This run uses the ASAP7 PDK with modified .lib files. The gates' delay, capacitance and power values were changed, so the results differ from those of the original ASAP7. The other PDK files (.lef, .gds, wire RC) are unchanged.

## config.mk

```make
export PLATFORM = asap7
export DESIGN_NAME = i2s_tx_serializer
export DESIGN_NICKNAME = d
export VERILOG_FILES = /design/src/rtl/i2s_tx_serializer.sv
export SDC_FILE = /design/constraint.sdc
export NUM_CORES = 1
export LEC_CHECK = 0
export CORE_AREA = 3 3 12.8 13
export CORNER = TC
export DETAILED_ROUTE_END_ITERATION = 10
export DIE_AREA = 0 0 15.8 16
export DONT_BUFFER_PORTS = 1
export GPL_ROUTABILITY_DRIVEN = 1
export PLACE_DENSITY_LB_ADDON = 0.05
export SETUP_SLACK_MARGIN = 40.0
export SLEW_MARGIN = 30
export SYNTH_ARGS = -nofsm -noshare
export SYNTH_HDL_FRONTEND = slang
export SYNTH_SLANG_ARGS = --single-unit
export TC_NLDM_LIB_FILES = /design/modified/asap7sc7p5t_AO_RVT_TT_nldm_211120.lib /design/modified/asap7sc7p5t_INVBUF_RVT_TT_nldm_220122.lib /design/modified/asap7sc7p5t_OA_RVT_TT_nldm_211120.lib /design/modified/asap7sc7p5t_SIMPLE_RVT_TT_nldm_211120.lib /design/modified/asap7sc7p5t_SEQ_RVT_TT_nldm_220123.lib
```

## constraint.sdc

```tcl
# times in ps, capacitances in fF
create_clock -name pclk -period 710 [get_ports pclk]
set_input_delay 0 -clock pclk [delete_from_list [all_inputs] [get_ports pclk]]
set_output_delay 0 -clock pclk [all_outputs]
set_load 0.5 [all_outputs]
```

## src/rtl/i2s_tx_serializer.sv

```systemverilog
// rtl/i2s_tx_serializer.sv - I2S master-transmit serializer (I2S, left- and right-justified)
module i2s_tx_serializer #(
    parameter int DW = 32
) (
    input  logic          pclk,
    input  logic          preset,
    input  logic          en,
    input  logic          sclk_fall_en,
    input  logic [1:0]    word_size,
    input  logic          frame_size,
    input  logic [1:0]    standard,
    input  logic [DW-1:0] fifo_rdata,
    input  logic          fifo_empty,
    output logic          fifo_rd_en,
    output logic          ws_o,
    output logic          sd_o,
    output logic          busy,
    output logic          underrun,
    input  logic          underrun_clr
);

    typedef enum logic [1:0] {
        IDLE = 2'd0,
        RUN  = 2'd1,
        STOP = 2'd2
    } state_t;

    state_t      state;
    logic [4:0]  bnext;
    logic        chnext;
    logic [1:0]  ws_q;
    logic [1:0]  std_q;
    logic        fs_q;
    logic [31:0] sreg;
    logic [31:0] samp;

    generate
        if (DW >= 32) begin : g_wide
            assign samp = fifo_rdata[31:0];
        end else begin : g_narrow
            assign samp = {{(32-DW){1'b0}}, fifo_rdata};
        end
    endgenerate

    logic        frame_start;
    logic        proc;
    logic        at_load;
    logic [1:0]  ws_e;
    logic [1:0]  std_e;
    logic        fs_e;
    logic [5:0]  fs_n;
    logic [5:0]  wl_n;
    logic [5:0]  ewl_n;
    logic [5:0]  load_b;
    logic [31:0] aligned;
    logic [31:0] mask;

    // Format fields come straight from the inputs on the frame-start strobe, else from the latch.
    always_comb begin
        frame_start = !chnext && (bnext == 5'd0);
        ws_e        = frame_start ? word_size  : ws_q;
        std_e       = frame_start ? standard   : std_q;
        fs_e        = frame_start ? frame_size : fs_q;
        fs_n        = fs_e ? 6'd32 : 6'd16;
        case (ws_e)
            2'b00:   wl_n = 6'd16;
            2'b01:   wl_n = 6'd24;
            default: wl_n = 6'd32;
        endcase
        ewl_n = (wl_n < fs_n) ? wl_n : fs_n;
        case (std_e)
            2'b01:   load_b = 6'd0;
            2'b10:   load_b = fs_n - ewl_n;
            default: load_b = 6'd1;
        endcase
        proc    = (state == IDLE) ? en : (en || !frame_start);
        at_load = proc && ({1'b0, bnext} == load_b);
        // MSB of the word lands in bit 31; bits past EWL are masked so they shift out as zeros.
        aligned = samp << (6'd32 - wl_n);
        mask    = ~(32'hFFFF_FFFF >> ewl_n);
    end

    assign fifo_rd_en = sclk_fall_en && at_load && !fifo_empty;
    assign busy       = (state != IDLE);

    always_ff @(posedge pclk) begin
        if (preset) begin
            state    <= IDLE;
            bnext    <= 5'd0;
            chnext   <= 1'b0;
            ws_q     <= 2'b00;
            std_q    <= 2'b00;
            fs_q     <= 1'b0;
            sreg     <= 32'h0;
            ws_o     <= 1'b0;
            sd_o     <= 1'b0;
            underrun <= 1'b0;
        end else begin
            if (sclk_fall_en && at_load && fifo_empty) begin
                underrun <= 1'b1;
            end else if (underrun_clr) begin
                underrun <= 1'b0;
            end

            if (sclk_fall_en && proc) begin
                state <= en ? RUN : STOP;
                ws_o  <= chnext;
                if (frame_start) begin
                    ws_q  <= word_size;
                    std_q <= standard;
                    fs_q  <= frame_size;
                end
                if (at_load) begin
                    sd_o <= !fifo_empty && aligned[31];
                    sreg <= fifo_empty ? 32'h0 : ((aligned & mask) << 1);
                end else begin
                    sd_o <= sreg[31];
                    sreg <= sreg << 1;
                end
                if ({1'b0, bnext} == (fs_n - 6'd1)) begin
                    bnext  <= 5'd0;
                    chnext <= !chnext;
                end else begin
                    bnext <= bnext + 5'd1;
                end
            end else if (sclk_fall_en) begin
                // Stopping at a left b=0: a pending I2S LSB still goes out on this strobe.
                state  <= IDLE;
                ws_o   <= 1'b0;
                sd_o   <= sreg[31];
                sreg   <= 32'h0;
                bnext  <= 5'd0;
                chnext <= 1'b0;
            end else if (state == RUN && !en) begin
                state <= STOP;
            end else if (state == STOP && en) begin
                state <= RUN;
            end
        end
    end

endmodule

```

## asap7_excerpts/config.mk

```make
# Some lines of asap7/config.mk
# A value set with ?= is a default, which the design's own settings replace.
export DONT_USE_CELLS          = *x1p*_ASAP7* *xp*_ASAP7*
export DONT_USE_CELLS          += SDF* ICG*
export IO_PLACER_H             ?= M4
export IO_PLACER_V             ?= M5
export MIN_ROUTING_LAYER       ?= M2
export MIN_CLK_ROUTING_LAYER   ?= M4
export MAX_ROUTING_LAYER       ?= M7
```

## asap7_excerpts/tech.lef

```lef
# Some lines of asap7/lef/asap7_tech_1x_201209.lef
LAYER M1
  TYPE ROUTING ;
  DIRECTION VERTICAL ;
  PITCH 0.036 ;
  WIDTH 0.018 ;
END M1
LAYER M2
  TYPE ROUTING ;
  DIRECTION HORIZONTAL ;
  WIDTH 0.018 ;
  PITCH 0.045 0.036 ;
END M2
LAYER M3
  TYPE ROUTING ;
  DIRECTION VERTICAL ;
  PITCH 0.036 ;
  WIDTH 0.018 ;
END M3
LAYER M4
  TYPE ROUTING ;
  DIRECTION HORIZONTAL ;
  PITCH 0.048 ;
  WIDTH 0.024 ;
END M4
LAYER M5
  TYPE ROUTING ;
  DIRECTION VERTICAL ;
  PITCH 0.048 ;
  WIDTH 0.024 ;
END M5
LAYER M6
  TYPE ROUTING ;
  DIRECTION HORIZONTAL ;
  PITCH 0.064 ;
  WIDTH 0.032 ;
END M6
LAYER M7
  TYPE ROUTING ;
  DIRECTION VERTICAL ;
  PITCH 0.064 ;
  WIDTH 0.032 ;
  TYPE ROUTING ;
  DIRECTION VERTICAL ;
END M7
# Some lines of asap7/lef/asap7sc7p5t_28_R_1x_220121a.lef
SITE asap7sc7p5t
  CLASS CORE ;
  SIZE 0.054 BY 0.270 ;
END asap7sc7p5t
```

## asap7_excerpts/setRC.tcl

```tcl
# Some lines of asap7/setRC.tcl
# kohm/um and fF/um, for estimates until the routed wires are extracted.
set_layer_rc -layer M2 -resistance 4.62311E-02 -capacitance 1.84542E-01
set_layer_rc -layer M3 -resistance 3.63251E-02 -capacitance 1.53955E-01
set_layer_rc -layer M4 -resistance 2.03083E-02 -capacitance 1.89434E-01
set_layer_rc -layer M5 -resistance 1.93005E-02 -capacitance 1.71593E-01
set_layer_rc -layer M6 -resistance 1.18619E-02 -capacitance 1.76146E-01
set_layer_rc -layer M7 -resistance 1.25311E-02 -capacitance 1.47030E-01
set_wire_rc -signal -resistance 3.23151E-02 -capacitance 1.73323E-01
set_wire_rc -clock -resistance 5.13971E-02 -capacitance 1.44549E-01
```

## asap7_excerpts/modified/cells.lib

```liberty
/* Modified .lib (not the original ASAP7 values) */
/* Excerpt of the modified library that the flow read. It holds, for a selection of cell families,
   the type with the most instances after synthesis (run 1). It also covers part of the worst setup
   path after synthesis (run 1). Delay tables are given for some arcs of that path, cut to the rows
   and columns near its slews and loads. Of an arc's conditions, only those that set its delay on
   the path are kept. The other tables are samples, cut to their first index points. Units and
   nominal conditions, the same in each file, are given once. Everything else is left out. */
/* /design/modified/asap7sc7p5t_AO_RVT_TT_nldm_211120.lib (modified) */
library (asap7sc7p5t_AO_RVT_TT_nldm_211120) {
  delay_model : table_lookup;
  capacitive_load_unit (1,ff);
  leakage_power_unit : "1pW";
  time_unit : "1ps";
  voltage_unit : "1V";
  nom_voltage : 0.7;
  lu_table_template (delay_template_7x7_x1) {
    variable_1 : input_net_transition;
    variable_2 : total_output_net_capacitance;
  }
  cell (AO21x1_ASAP7_75t_R) {
    area : 0.08748;
    leakage_power () {
      value : 146.813;
    }
    pin (Y) {
      direction : output;
      function : "(A1 * A2) + (B)";
    }
    pin (A1) {
      direction : input;
      capacitance : 0.400338;
    }
    pin (A2) {
      direction : input;
      capacitance : 0.410414;
    }
    pin (B) {
      direction : input;
      capacitance : 0.410931;
    }
  }
  cell (AO221x1_ASAP7_75t_R) {
    area : 0.1458;
    pin (Y) {
      direction : output;
      function : "(A1 * A2) + (B1 * B2) + (C)";
      timing () {
        related_pin : "C";
        timing_sense : positive_unate;
        timing_type : combinational;
        when : "(A1 * !A2 * !B1 * !B2)";
        cell_rise (delay_template_7x7_x1) {
          index_1 ("5, 10, 20, 40");
          index_2 ("0.72, 1.44");
          values ( \
            "18.1158, 21.43", \
            "19.93, 23.2396", \
            "23.3585, 26.6513", \
            "29.0845, 32.4367" \
          );
        }
      }
    }
    pin (A1) {
      direction : input;
      capacitance : 0.339775;
    }
    pin (A2) {
      direction : input;
      capacitance : 0.315076;
    }
    pin (B1) {
      direction : input;
      capacitance : 0.372842;
    }
    pin (B2) {
      direction : input;
      capacitance : 0.349167;
    }
    pin (C) {
      direction : input;
      capacitance : 0.346794;
    }
  }
}
/* /design/modified/asap7sc7p5t_INVBUF_RVT_TT_nldm_220122.lib (modified) */
library (asap7sc7p5t_INVBUF_RVT_TT_nldm_211120) {
  lu_table_template (delay_template_7x7_x1) {
    variable_1 : input_net_transition;
    variable_2 : total_output_net_capacitance;
  }
  power_lut_template (power_template_7x7_x1) {
    variable_1 : input_transition_time;
    variable_2 : total_output_net_capacitance;
  }
  cell (BUFx2_ASAP7_75t_R) {
    area : 0.0729;
    leakage_power () {
      value : 147.34;
    }
    pin (Y) {
      direction : output;
      function : "A";
      internal_power () {
        related_pin : "A";
        rise_power (power_template_7x7_x1) {
          index_1 ("5, 10");
          index_2 ("1.44, 2.88");
          values ( \
            "0.198124, 0.207599", \
            "0.193969, 0.202657" \
          );
        }
      }
    }
    pin (A) {
      direction : input;
      capacitance : 0.373995;
    }
  }
  cell (BUFx6f_ASAP7_75t_R) {
    area : 0.1458;
    pin (Y) {
      direction : output;
      function : "A";
      timing () {
        related_pin : "A";
        timing_sense : positive_unate;
        timing_type : combinational;
        cell_rise (delay_template_7x7_x1) {
          index_1 ("10, 20, 40");
          index_2 ("2.88, 5.76, 11.52");
          values ( \
            "15.9273, 18.2713, 22.4021", \
            "19.1337, 21.4682, 25.5819", \
            "23.969, 26.375, 30.5339" \
          );
        }
      }
    }
    pin (A) {
      direction : input;
      capacitance : 0.842009;
    }
  }
  cell (INVx1_ASAP7_75t_R) {
    area : 0.04374;
    leakage_power () {
      value : 50.1356;
    }
    pin (Y) {
      direction : output;
      function : "!A";
      timing () {
        related_pin : "A";
        timing_sense : negative_unate;
        timing_type : combinational;
        cell_rise (delay_template_7x7_x1) {
          index_1 ("5, 10");
          index_2 ("0.72, 1.44");
          values ( \
            "10.0154, 14.2698", \
            "12.6141, 16.8431" \
          );
        }
      }
    }
    pin (A) {
      direction : input;
      capacitance : 0.570334;
    }
  }
}
/* /design/modified/asap7sc7p5t_OA_RVT_TT_nldm_211120.lib (modified) */
library (asap7sc7p5t_OA_RVT_TT_nldm_211120) {
  lu_table_template (delay_template_7x7_x1) {
    variable_1 : input_net_transition;
    variable_2 : total_output_net_capacitance;
  }
  power_lut_template (power_template_7x7_x1) {
    variable_1 : input_transition_time;
    variable_2 : total_output_net_capacitance;
  }
  cell (OA211x2_ASAP7_75t_R) {
    area : 0.11664;
    leakage_power () {
      value : 114.081;
    }
    pin (Y) {
      direction : output;
      function : "(A1 * B * C) + (A2 * B * C)";
      timing () {
        related_pin : "A1";
        timing_sense : positive_unate;
        timing_type : combinational;
        cell_rise (delay_template_7x7_x1) {
          index_1 ("5, 10, 20");
          index_2 ("1.44, 2.88");
          values ( \
            "26.5702, 30.7987", \
            "27.9933, 32.2271", \
            "31.1193, 35.3378" \
          );
        }
      }
      internal_power () {
        related_pin : "C";
        when : "(!A1 * A2 * B)";
        rise_power (power_template_7x7_x1) {
          index_1 ("5, 10, 20");
          index_2 ("1.44, 2.88, 5.76");
          values ( \
            "0.191574, 0.197866, 0.205906", \
            "0.189567, 0.196001, 0.204594", \
            "0.188138, 0.194079, 0.202154" \
          );
        }
      }
    }
    pin (A1) {
      direction : input;
      capacitance : 0.37095;
    }
    pin (A2) {
      direction : input;
      capacitance : 0.39285;
    }
    pin (B) {
      direction : input;
      capacitance : 0.299297;
    }
    pin (C) {
      direction : input;
      capacitance : 0.307385;
    }
  }
}
/* /design/modified/asap7sc7p5t_SIMPLE_RVT_TT_nldm_211120.lib (modified) */
library (asap7sc7p5t_SIMPLE_RVT_TT_nldm_211120) {
  lu_table_template (delay_template_7x7_x1) {
    variable_1 : input_net_transition;
    variable_2 : total_output_net_capacitance;
  }
  cell (AND2x2_ASAP7_75t_R) {
    area : 0.08748;
    leakage_power () {
      value : 152.782;
    }
    pin (Y) {
      direction : output;
      function : "(A * B)";
    }
    pin (A) {
      direction : input;
      capacitance : 0.43016;
    }
    pin (B) {
      direction : input;
      capacitance : 0.468427;
    }
  }
  cell (AND3x1_ASAP7_75t_R) {
    area : 0.08748;
    pin (Y) {
      direction : output;
      function : "(A * B * C)";
      timing () {
        related_pin : "A";
        timing_sense : positive_unate;
        timing_type : combinational;
        cell_rise (delay_template_7x7_x1) {
          index_1 ("10, 20");
          index_2 ("0.72, 1.44");
          values ( \
            "32.9426, 38.3808", \
            "37.0124, 42.2943" \
          );
        }
      }
    }
    pin (A) {
      direction : input;
      capacitance : 0.524882;
    }
    pin (B) {
      direction : input;
      capacitance : 0.492183;
    }
    pin (C) {
      direction : input;
      capacitance : 0.491538;
    }
  }
  cell (NAND2x1_ASAP7_75t_R) {
    area : 0.08748;
    leakage_power () {
      value : 53.8289;
    }
    pin (Y) {
      direction : output;
      function : "(!A) + (!B)";
    }
    pin (A) {
      direction : input;
      capacitance : 0.841656;
    }
    pin (B) {
      direction : input;
      capacitance : 0.841781;
    }
  }
  cell (NAND3x1_ASAP7_75t_R) {
    area : 0.16038;
    pin (Y) {
      direction : output;
      function : "(!A) + (!B) + (!C)";
      timing () {
        related_pin : "C";
        timing_sense : negative_unate;
        timing_type : combinational;
        cell_rise (delay_template_7x7_x1) {
          index_1 ("10, 20");
          index_2 ("0.72, 1.44");
          values ( \
            "19.1827, 22.8977", \
            "23.6173, 27.167" \
          );
        }
      }
    }
    pin (A) {
      direction : input;
      capacitance : 1.09954;
    }
    pin (B) {
      direction : input;
      capacitance : 1.07128;
    }
    pin (C) {
      direction : input;
      capacitance : 1.0268;
    }
  }
  cell (NOR2x1_ASAP7_75t_R) {
    area : 0.08748;
    leakage_power () {
      value : 59.0852;
    }
    pin (Y) {
      direction : output;
      function : "(!A * !B)";
      timing () {
        related_pin : "A";
        timing_sense : negative_unate;
        timing_type : combinational;
        cell_rise (delay_template_7x7_x1) {
          index_1 ("5, 10, 20");
          index_2 ("0.72, 1.44");
          values ( \
            "9.97086, 12.985", \
            "11.5862, 14.6242", \
            "14.151, 17.5314" \
          );
        }
      }
    }
    pin (A) {
      direction : input;
      capacitance : 0.931265;
    }
    pin (B) {
      direction : input;
      capacitance : 0.945977;
    }
  }
  cell (OR3x1_ASAP7_75t_R) {
    area : 0.08748;
    leakage_power () {
      value : 101.75;
    }
    pin (Y) {
      direction : output;
      function : "(A) + (B) + (C)";
      timing () {
        related_pin : "A";
        timing_sense : positive_unate;
        timing_type : combinational;
        cell_rise (delay_template_7x7_x1) {
          index_1 ("5, 10, 20");
          index_2 ("0.72, 1.44");
          values ( \
            "15.5665, 19.147", \
            "17.5271, 21.1008", \
            "20.8908, 24.4732" \
          );
        }
      }
    }
    pin (A) {
      direction : input;
      capacitance : 0.502783;
    }
    pin (B) {
      direction : input;
      capacitance : 0.470103;
    }
    pin (C) {
      direction : input;
      capacitance : 0.470346;
    }
  }
  cell (XNOR2x2_ASAP7_75t_R) {
    area : 0.16038;
    leakage_power () {
      value : 203.422;
    }
    pin (Y) {
      direction : output;
      function : "(A * B) + (!A * !B)";
      timing () {
        related_pin : "B";
        timing_sense : negative_unate;
        timing_type : combinational;
        when : "!A";
        cell_fall (delay_template_7x7_x1) {
          index_1 ("20, 40, 80");
          index_2 ("1.44, 2.88, 5.76");
          values ( \
            "39.7677, 43.5583, 49.7346", \
            "43.8483, 47.6339, 53.8051", \
            "49.7027, 53.461, 59.6133" \
          );
        }
      }
    }
    pin (A) {
      direction : input;
      capacitance : 0.87539;
    }
    pin (B) {
      direction : input;
      capacitance : 0.846313;
    }
  }
}
/* /design/modified/asap7sc7p5t_SEQ_RVT_TT_nldm_220123.lib (modified) */
library (asap7sc7p5t_SEQ_RVT_TT_nldm_220123) {
  lu_table_template (delay_template_7x7) {
    variable_1 : input_net_transition;
    variable_2 : total_output_net_capacitance;
  }
  power_lut_template (passive_power_template_7x1) {
    variable_1 : input_transition_time;
  }
  cell (DFFHQNx1_ASAP7_75t_R) {
    area : 0.2916;
    leakage_power () {
      value : 294.063;
    }
    pin (QN) {
      direction : output;
      function : "IQN";
      timing () {
        related_pin : "CLK";
        timing_sense : non_unate;
        timing_type : rising_edge;
        cell_rise (delay_template_7x7) {
          index_1 ("5, 10");
          index_2 ("0.72, 1.44");
          values ( \
            "45.0102, 49.6882", \
            "46.6668, 51.3501" \
          );
        }
      }
    }
    pin (CLK) {
      direction : input;
      capacitance : 0.346557;
      internal_power () {
        when : "(!D * !QN)";
        fall_power (passive_power_template_7x1) {
          index_1 ("5, 10, 20");
          values ( \
            "0.372994, 0.370763, 0.366929" \
          );
        }
      }
    }
    pin (D) {
      direction : input;
      capacitance : 0.40794;
    }
    ff (IQN,IQNN) {
      clocked_on : "CLK";
      next_state : "!D";
    }
  }
}
```

Results with the modified .lib:
======== After elaboration in Yosys (flattened, before gate mapping) ========
Index checks and enable logic that the tools add are counted.
operators by class
  order comparisons ....................... 1
  reductions and logical operators ........ 22
  $add $sub $neg .......................... 4
  eq/ne operators ......................... 8
  shift operators ......................... 2
  muxes and demuxes ....................... 29
  bitwise gates (word level) .............. 2
operator list
  cell                     count
  $mux W32                 4
  $shl A32 B6 Y32          1
  $shr A32 B6 Y31 const A  1
  $and A31 B31 Y31         1
  $not A31 Y31             1
  $pmux W6 S2              2
  $mux W5                  3
  $mux W2                  7
  $eq A5 B6 Y1             2
  $mux W6                  2
  $mux W1                  11
  $logic_and A1 B1 Y1      9
  $eq A2 B1 Y1 const B     3
  $lt A6 B6 Y1             1
  $reduce_bool A2 Y1       3
  $sub A6 B1 Y6 const B    1
  $sub A6 B6 Y6            1
  $sub A6 B6 Y6 const A    1
  $add A5 B1 Y5 const B    1
  $logic_not A5 Y1         1
  $eq A2 B2 Y1 const B     2
  $logic_not A1 Y1         4
  $logic_not A2 Y1         2
  $reduce_bool A4 Y1       1
  other kinds (3)          3
word-level totals
  logic and storage cells ................. 78
  bits of input ports ..................... 43
  output and inout port bits .............. 5
  register bits after elaboration ......... 48

======== Logic depth before layout (Yosys ltp) ========
Gate-level depths: netlist (run 1).
  word-level depth ........................ 14
  mapped depth ............................ 13
  gate-level depth less buffers ........... 8

======== Worst setup path before layout (run 1) ========
OpenSTA, ideal clock, no wires.
  kind .................................... reg-to-reg
  start ................................... register bnext[0]
  end ..................................... register sreg[10]
  setup time .............................. 12.2 ps
  stages on the path, launching flop included .. 14
  slack ................................... 284.8 ps
  arrival ................................. 413.0 ps
  buffers on the path ..................... 5
  required time ........................... 697.8 ps
  clock period less this slack ............ 425.2 ps
  cell sequence ........................... DFFHQNx1 > BUFx6f > AND4x1 > BUFx6f > AND5x2 > AO21x2 > AND3x1 > XNOR2x2 > NAND3x1 > BUFx6f > BUFx12f > AND3x1 > AO221x1 > BUFx3
on the way
  longest elaborated chain between the ends .. 13
  elaborated cells on any way between the ends .. 30
  classes of those cells .................. add/sub (2); order compare (1); eq/ne (4); shift (2); mux (11); bitwise (2); reduce/logical (8)
ends and longest elaborated chain
  element                                           RTL line  text
  start: declaration                                29        logic [4:0] bnext;
  start signal: assignment                          124       bnext <= bnext + 5'd1;
  $logic_not A5 Y1                                  60        frame_start = !chnext && (bnext == 5'd0);
  $logic_and A1 B1 Y1                               60
  $mux W2                                           n/a
  $eq A2 B1 Y1 or $logic_not A2 Y1 (tied branches)  65        case (ws_e)
  $pmux W6 S2                                       65
  $lt A6 B6 Y1                                      70        ewl_n = (wl_n < fs_n) ? wl_n : fs_n;
  $mux W6                                           70
  $sub A6 B6 Y6 or $shr A32 B6 Y31 (tied branches)  73, 80
  $pmux W6 S2 or $not A31 Y31 (tied branches)       71, 80
  $eq A5 B6 Y1 or $and A31 B31 Y31 (tied branches)  77, 115
  $logic_and A1 B1 Y1 or $mux W32 (tied branches)   77, 115
  $mux W32                                          113       if (at_load) begin
  $mux W32                                          105       if (sclk_fall_en && proc) begin
  end signal: assignment                            115       sreg <= fifo_empty ? 32'h0 : ((aligned & mask) << 1);
  end signal: assignment                            118       sreg <= sreg << 1;
  end: declaration                                  34        logic [31:0] sreg;
Several ways; a longest one is shown, not always the timed one.
A chain may end at the register's enable or synchronous reset.

======== Worst setup path after layout (run 1) ========
  start ................................... register bnext[0]
  end ..................................... register sd_o
on the way
  longest elaborated chain between the ends .. 13
  elaborated cells on any way between the ends .. 27
  classes of those cells .................. add/sub (2); order compare (1); eq/ne (4); shift (1); mux (10); reduce/logical (9)
ends and longest elaborated chain
  element                                           RTL line  text
  $logic_not A5 Y1                                  60
  $logic_and A1 B1 Y1                               60
  $mux W2                                           n/a
  $eq A2 B1 Y1 or $logic_not A2 Y1 (tied branches)  65
  $pmux W6 S2                                       65
  $lt A6 B6 Y1                                      70
  $mux W6                                           70
  $sub A6 B6 Y6                                     73        2'b10: load_b = fs_n - ewl_n;
  $pmux W6 S2                                       71        case (std_e)
  $eq A5 B6 Y1                                      77        at_load = proc && ({1'b0, bnext} == load_b);
  $logic_and A1 B1 Y1                               77
  $mux W1                                           113
  $mux W1                                           105
  end signal: assignment                            114       sd_o <= !fifo_empty && aligned[31];
  end signal: assignment                            117       sd_o <= sreg[31];
  end signal: assignment                            130       sd_o <= sreg[31];
  end: declaration                                  16        output logic sd_o,
Several ways; a longest one is shown, not always the timed one.

======== Cells and area after synthesis (run 1), for the excerpt's cell types ========
cells by type
  cell type         count  total area (sq um)
  INVx1             50     2.187
  DFFHQNx1          47     13.705
  BUFx2             47     3.426
  AND2x2            34     2.974
  AND3x1            34     2.974
  OA211x2           29     3.383
  OR3x1             27     2.362
  AO21x1            25     2.187
  AO221x1           23     3.353
  NAND2x1           15     1.312
  XNOR2x2           4      0.642
  NOR2x1            4      0.350
  BUFx6f            3      0.437
  NAND3x1           1      0.160
  other types (16)  64     7.509
  all cells         407    46.962

======== Worst setup path after synthesis (run 1), arc by arc ========
OpenSTA, ideal clock, no wires.
start of the path
  kind .................................... reg-to-reg
  clock arrival at the launching flip-flop .. 0.0 ps
arc by arc
  cell type  timing arc  transitions  slew at the input (ps)  fanout  load capacitance (fF)  arc delay (ps)
  DFFHQNx1   CLK->QN     rise->rise   0.0                     1       0.84                   44.1
  BUFx6f     A->Y        rise->rise   18.3                    7       4.07                   19.6
  AND4x1     B->Y        rise->rise   10.2                    1       0.84                   42.3
  BUFx6f     A->Y        rise->rise   22.5                    9       6.38                   22.5
  AND5x2     E->Y        rise->rise   13.5                    1       0.41                   55.8
  AO21x2     B->Y        rise->rise   17.8                    2       1.05                   19.5
  AND3x1     A->Y        rise->rise   11.1                    1       0.85                   34.4
  XNOR2x2    B->Y        rise->fall   20.2                    3       2.23                   41.9
  NAND3x1    C->Y        fall->rise   15.5                    2       1.28                   24.4
  BUFx6f     A->Y        rise->rise   29.7                    10      7.22                   24.9
  BUFx12f    A->Y        rise->rise   14.9                    10      4.41                   17.4
  AND3x1     B->Y        rise->rise   8.2                     1       0.34                   30.8
  AO221x1    C->Y        rise->rise   13.9                    1       0.44                   20.0
  BUFx3      A->Y        rise->rise   11.5                    1       0.41                   15.4
at the end point
  arrival ................................. 413.0 ps
  required time ........................... 697.8 ps
  slack ................................... 284.8 ps

Results with the modified .lib:
==> results of run 1 <==
-- placed cells by master (no fill, tap or decap), drive strengths merged --
cell type / n
OA21: 5
AND5: 2
AO21: 27
DFFHQN: 47
OAI21: 4
AOI21: 10
NOR2: 4
AOI211: 2
AND2: 36
XNOR2: 4
AND4: 3
OR4: 3
AND3: 35
OA211: 29
NAND2: 16
INV: 52
OR2: 3
OR3: 27
AO32: 9
NAND3: 1
AO221: 23
BUF: 93
-- how the worst min path moves through the flow --
stage,slack [ps],start,cells past startpoint,end
after floorplan,21,en,3,state[0]
after global placement,-4,preset,1,bnext[3]
after detailed placement,-3,preset,1,chnext
after CTS,0.1,fifo_rdata[16],3,sreg[17]
after global routing,0.5,fifo_rdata[14],3,sreg[15]
final,2,fifo_rdata[14],3,sreg[15]
-- kinds of logic (layout without fill, tap and decap cells) --
kind of cell / count (synthesis) / in the layout
AND/OR/NAND/NOR: 130 / 130
buffers and inverters: 117 / 145
AO/OA/AOI/OAI: 109 / 109
flip-flops: 47 / 47
XOR/XNOR: 4 / 4
-- power by group --
part           internal, uW  switching, uW  leakage (uW)
Sequential             53.0           1.58        0.0133
Combinational          29.5           24.8        0.0342
Clock                  10.9           21.6      0.000592
Total                  93.5           47.9        0.0481
-- repair_timing --
action / 4_1_cts / 5_1_grt
setup buffers: 0 / 0
hold buffers: 81 / 3
endpoints found under the hold margin: 44 / 3
-- final cells by class --
| cell class | count | share of cell area (%) |
|---|---|---|
| Clock inverter | 2 | 0.2887 |
| Multi-Input combinational cell | 243 | 50.23 |
| Timing Repair Buffer | 87 | 12.99 |
| Clock buffer | 6 | 0.8661 |
| Tap cell | 72 | 4.157 |
| Inverter | 50 | 4.330 |
| Sequential cell | 47 | 27.14 |
-- sequential cells by signal, summed over array words and instances, names as in the netlist --
signal / flops
sd_o: 1
ws_o: 1
std_q: 2
underrun: 1
ws_q: 2
bnext: 5
chnext: 1
fs_q: 1
sreg: 31
state: 2
-- worst max-delay path: cells and delay by family (launching register included) --
family                    cells  cell delay [ps]
AOI/OAI and AO/OA             2               81
xor gates and xnor gates      1               43
buffers and inverters         2               69
DFF                           1               73
and+or+nand+nor               5              308
-- cell usage after synthesis --
cell type / count
INVx1: 50
BUFx2: 47
DFFHQNx1: 47
AND2x2: 34
AND3x1: 34
OA211x2: 29
OR3x1: 27
AO21x1: 25
AO221x1: 23
BUFx3: 15
NAND2x1: 15
AOI21x1: 10
AO32x1: 9
OA21x2: 5
NOR2x1: 4
OAI21x1: 4
XNOR2x2: 4
AND4x1: 3
BUFx6f: 3
OR2x2: 3
OR4x1: 3
AND2x4: 2
AO21x2: 2
AOI211x1: 2
BUFx12f: 2
AND3x4: 1
AND5x1: 1
AND5x2: 1
NAND2x2: 1
NAND3x1: 1
-- layer usage --
| layer | part of all wire [%] | vias up | wire length, um | track usage (%) |
|---|---|---|---|---|
| M5 | 4.9 | 0 | 59 | 1.866 |
| M1 | - | 1442 | - | - |
| M7 | 0 | - | 0 | 0 |
| M3 | 46 | 211 | 545 | 10.12 |
| M4 | 9.3 | 30 | 111 | 1.870 |
| M6 | 0 | 0 | 0 | 0 |
| M2 | 40 | 1981 | 474 | 12.69 |
-- per-stage QoR --
stage | cell area, sq um | instances | utilization (%)
4_1_cts | 50.29 | 504 | 52.93
5_1_grt | 50.51 | 507 | 53.16
6_report | 50.51 | 507 | 53.16
3_3_place_gp | 43.80 | 415 | 46.10
2_1_floorplan | 46.96 | 407 | -
3_5_place_dp | 43.80 | 415 | 46.10
==> results.md, run 1 <==
- Status: completed
- Post_cts resized: 0
- Setup crit end: sd_o
- Post-route ant nets: 0
- Crit start category: flip-flop
- Data arrival, critical path: 639 ps
- Synthesized area: 46.96 sq um
- Critical path peak fanout: 23
- Number of synthesized register bits: 47
- Layout Area Growth over Synthesis: 7.545%
- Hold crit path type: input pin to flip-flop
- Register area share after synthesis: 29.18%
- Distinct cells, synth: 30
- Number of global-route vias before repair: 3,321
- Setup Skew: 4.593 ps
- I/O pin count: 48
- Pin count of the biggest net entering global routing: 33
- GPL Wtd Cong: 0.5343
- Max H-tree Level: 2
- First-pass detailed-route iteration total: 4
- RSZ-0062 raised after global routing: no
- CP max stage cell: AND4x1
- Crit Reg-Reg Endpoint: sd_o
- Row count: 36
- Relative slew slack: 50.35%
- Adder-cell share of the synthesized area: 0%
- Most area-hungry cell type in the Yosys netlist: DFFHQNx1
- Worst setup margin: 121.2 ps
- Via/cell ratio: 7.227
- Die H: 16 um
- WL per Instance: 2.351 um
- Setup TNS: 0 ps
- Reg-to-reg startpoint: bnext[0]
- Initial Util: 49.43%
- CTS Buf Count: 5
- Crit path kind: flip-flop to flip-flop
- Worst R2R Path Depth: 10
- Clock slew at reported path FFs: 36 ps
- Max-cap violations: 0
- Share of cells above drive strength 1: 40.69%
- Top post-synthesis cells by area: DFFHQNx1, BUFx2, OA211x2
- # setup viols final: 0
- Multi-input logic area: 25.37 sq um
- Setup Slack @ Placement: 140.7 ps
- Net Count, Synth: 450
- First-pass GRT wire length: 1.794 mm
- Mapped Cells: 407
- Syn. warnings: 1
- Routed WL: 1.192 mm
- Die W: 15.80 um
- Pwr/cell area: 2801 nW/um^2
- Max VDD drop: 854.1 uV
- Final net count: 477
- Total GRT Usage: 5.460%
- Crit-path cells: AND4x1, NAND2x2, AOI21x1, AND3x1, XNOR2x2, NAND3x1, BUFx6f, AND3x1, AOI211x1, BUFx2
- DRC viols: 0
- Clock buffer depth: 2
- Worst Tran Pin Value: 158.9 ps
- Port-buffer cells: 0
- Clock Root Buffer: BUFx2
- Required time of the critical path: 760 ps
- Critical Path Start: bnext[0]
- Hold WS: 1.721 ps
- Fillers: 556
- Reg area: 13.71 sq um
- Slew Limit Fails: 0
- Post-detail-place hpwl: 821.6 um
- Total power: 141.4 uW
- Final Critical Period: 588.8 ps
- Post-synthesis simple-gate area fraction: 25.68%
- Clk Latency, worst-skew pair: 51 ps
- Congestion Overflow GR: 0
- Final Hold Fails: 0
- XOR/XNOR Fraction of Synth Area: 1.366%
- Final worst path period share: 82.92%
- Top cell type's share of synthesized area: 29.18%
- CTS tree: built
- Largest family of logic cells by synthesized area: compound AO/OA/AOI/OAI gates
- Most numerous cell on the critical path: AND3x1
- Crit-path max cell delay: 96 ps
- Diodes inserted: 0
- Mapped Avg Cell Area: 0.1154 sq um
- Fmax achieved: 1699 MHz
- Crit. End Element: flip-flop
- # clock sinks: 47
- Compound-cell area share of the yosys netlist: 26.98%
- Vias: 3,664
- P_leak: 0.04808 uW
- Die area: 252.8 sq um
- Core Region: 95.00 sq um
- FF-to-FF setup slack: 121 ps
- DR iter-0 viols: 104
Note: power is estimated with default switching activity, not from simulation.
==> inputs of run 2 (changes only) <==
Clock period 710 ps to 570 ps, I/O delays scaled along.
Results with the modified .lib:
==> run 2 against run 1 <==
Clock power is 32% higher; count of clock-buffer cells in the layout is 1 lower; global-route usage up 0.13 points; highest routed layer unchanged.
==> results.md, run 2 (same netlist as run 1, synthesis figures left out) <==
- Data arrival, critical path: 550 ps (was 639 ps)
- Final Hold Fails: 0 (unchanged)
- Final net count: 489 (was 477)
- Final Critical Period: 510.3 ps (was 588.8 ps)
- Clock Root Buffer: BUFx2 (unchanged)
- Worst setup margin: 59.68 ps (was 121.2 ps)
- Post-detail-place hpwl: 823.6 um (was 821.6 um)
- First-pass GRT wire length: 1.834 mm (was 1.794 mm)
- Reg-to-reg startpoint: bnext[0] (unchanged)
- Initial Util: 49.43% (unchanged)
- Sequential power share: 37.4% (was 38.6%)
- Setup TNS: 0 ps (unchanged)
- Crit path kind: flip-flop to flip-flop (unchanged)
- Diodes inserted: 0 (unchanged)
- Worst Tran Pin Value: 162.0 ps (was 158.9 ps)
- Uppermost routed layer: M5 (unchanged)
- DR iter-0 viols: 113 (was 104)
- CTS Buf Count: 5 (unchanged)
- Clock share of power: 23.6% (was 23.0%)
- Row count: 36 (unchanged)
- Hold crit path type: input pin to flip-flop (unchanged)
- Max VDD drop: 1179 uV (was 854.1 uV)
- Most common cell after layout, fill and taps aside: BUFx2 (unchanged)
- # setup viols final: 0 (unchanged)
- Clock slew at reported path FFs: 40 ps (was 36 ps)
- Pin count of the biggest net entering global routing: 30 (was 33)
- GPL Wtd Cong: 0.5363 (was 0.5343)
- Die H: 16 um (unchanged)
- WL M3: 549 um (was 545 um)
- # clock sinks: 47 (unchanged)
- Layout Area Growth over Synthesis: 9.842% (was 7.545%)
- M2 wire length: 484 um (was 474 um)
- Max FFs per register: 31 (unchanged)
- Hold WS: 3.116 ps (was 1.721 ps)
- RSZ-0062 raised after global routing: no (unchanged)
- Crit Reg-Reg Endpoint: sreg[4] (was sd_o)
- Slew Limit Fails: 0 (unchanged)
- Final core area utilization: 54.30% (was 53.16%)
- Core Region: 95.00 sq um (unchanged)
- FF-to-FF setup slack: 60 ps (was 121 ps)
- Port-buffer cells: 0 (unchanged)
- Number of global-route vias before repair: 3,380 (was 3,321)
- Congestion Overflow GR: 0 (unchanged)
- Top reg by flops: sreg (unchanged)
- WL per Instance: 2.360 um (was 2.351 um)
- Hold EP: sreg[1] (was sreg[15])
- Clk Latency, worst-skew pair: 54 ps (was 51 ps)
- Routed WL: 1.225 mm (was 1.192 mm)
- Relative slew slack: 49.38% (was 50.35%)
- P_leak: 0.04974 uW (was 0.04808 uW)
- Total GRT Usage: 5.587% (was 5.460%)
- Crit. End Element: flip-flop (unchanged)
- Gate power share: 38.9% (was 38.4%)
- Top Registers: sreg: 31 flops, bnext: 5 flops (unchanged)
- Max H-tree Level: 2 (unchanged)
- Internal: 117.8 uW (was 93.49 uW)
- Hold Path Depth: 4 (was 3)
- Status: completed (unchanged)
- Clock buffer depth: 2 (unchanged)
- Switching share of total power: 35.10% (was 33.87%)
- DRC viols: 0 (unchanged)
- Setup Slack @ Placement: 56.10 ps (was 140.7 ps)
- Pwr/cell area: 3521 nW/um^2 (was 2801 nW/um^2)
- Max-cap violations: 0 (unchanged)
- Required time of the critical path: 609 ps (was 760 ps)
- Critical path peak fanout: 27 (was 23)
- Crit start category: flip-flop (unchanged)
- Vias: 3,749 (was 3,664)
- M4 wire len: 130 um (was 111 um)
- Setup Skew: 6.486 ps (was 4.593 ps)
- First-pass detailed-route iteration total: 4 (unchanged)
- Via/cell ratio: 7.224 (was 7.227)
- Worst R2R Path Depth: 10 (unchanged)
- Die area: 252.8 sq um (unchanged)
- Die W: 15.80 um (unchanged)
- Final worst path period share: 89.53% (was 82.92%)
- I/O pin count: 48 (unchanged)
- Fillers: 529 (was 556)
- Post-route insts no fill: 519 (was 507)
- Most frequent cells in the layout: BUFx2, INVx1, DFFHQNx1, AND3x1, AND2x2 (unchanged)
- Inst Count DP: 417 (was 415)
- CTS tree: built (unchanged)
- Sw Pwr: 63.76 uW (was 47.91 uW)
- Fmax achieved: 1960 MHz (was 1699 MHz)
- Worst Hold Launch: fifo_rdata[0] (was fifo_rdata[14])
- Share of cells above drive strength 1: 42.51% (was 40.69%)
- Post-route ant nets: 0 (unchanged)
-- run 2: area by class of cell --
class                           instances  area, sq um  share of cell area, %
Inverter                               50        2.187                  4.240
Clock inverter                          3       0.2624                 0.5088
Tap cell                               72        2.100                  4.070
Sequential cell                        47        13.71                  26.57
Multi-Input combinational cell        243        25.38                  49.21
Clock buffer                            5       0.3645                 0.7066
Timing Repair Buffer                   99        7.582                  14.70
-- run 2: per-stage QoR --
step                      instance area, sq um  total power [uW]
after global placement                   44.09             128.1
after detailed placement                 44.09             128.2
after global routing                     51.58             187.4
after floorplan                          46.96             132.0
final                                    51.58             181.7
after CTS                                51.28             180.9
-- run 2: how the worst max path moves through the flow --
stage          startpoint  endpoint  cells after the start
6_report         bnext[0]   sreg[4]                     10
5_1_grt          bnext[0]   sreg[4]                     10
4_1_cts          bnext[0]      sd_o                     11
3_5_place_dp     bnext[0]  sreg[11]                     10
3_3_place_gp     bnext[0]  sreg[10]                      9
2_1_floorplan    bnext[0]  sreg[10]                     13
-- run 2: timing repair --
| item | in CTS | in global routing |
|---|---|---|
| setup buffers | 0 | 0 |
| hold buffers | 90 | 4 |
| resized for setup | 0 | 1 |
| endpoints found under the setup margin | 0 | 19 |
| endpoints found under the hold margin | 44 | 4 |
-- run 2: critical path, stage by stage, from the launching register on --
cell	delay [ps]
DFFHQNx1	75
AND4x2	86
AND5x2	66
AO21x2	20
AND3x1	35
XNOR2x2	42
NAND3x1	60
BUFx6f	44
AO21x1	22
BUFx2	17
AO32x1	23
-- run 2: power by group through the flow --
stage	clock network [uW]	registers, uW	logic, uW
3_5_place_dp	0	70.9	57.2
4_1_cts	43.2	68.0	69.7
6_report	43.0	68.0	70.7
2_1_floorplan	0	70.3	61.6
3_3_place_gp	0	70.9	57.2
5_1_grt	45.2	68.2	74.0
-- run 2: routing by layer --
layer	vias up	GRT usage [%]
M7	-	0
M6	0	0
M5	0	1.959
M2	2013	12.78
M4	35	1.995
M1	1466	-
M3	235	10.44
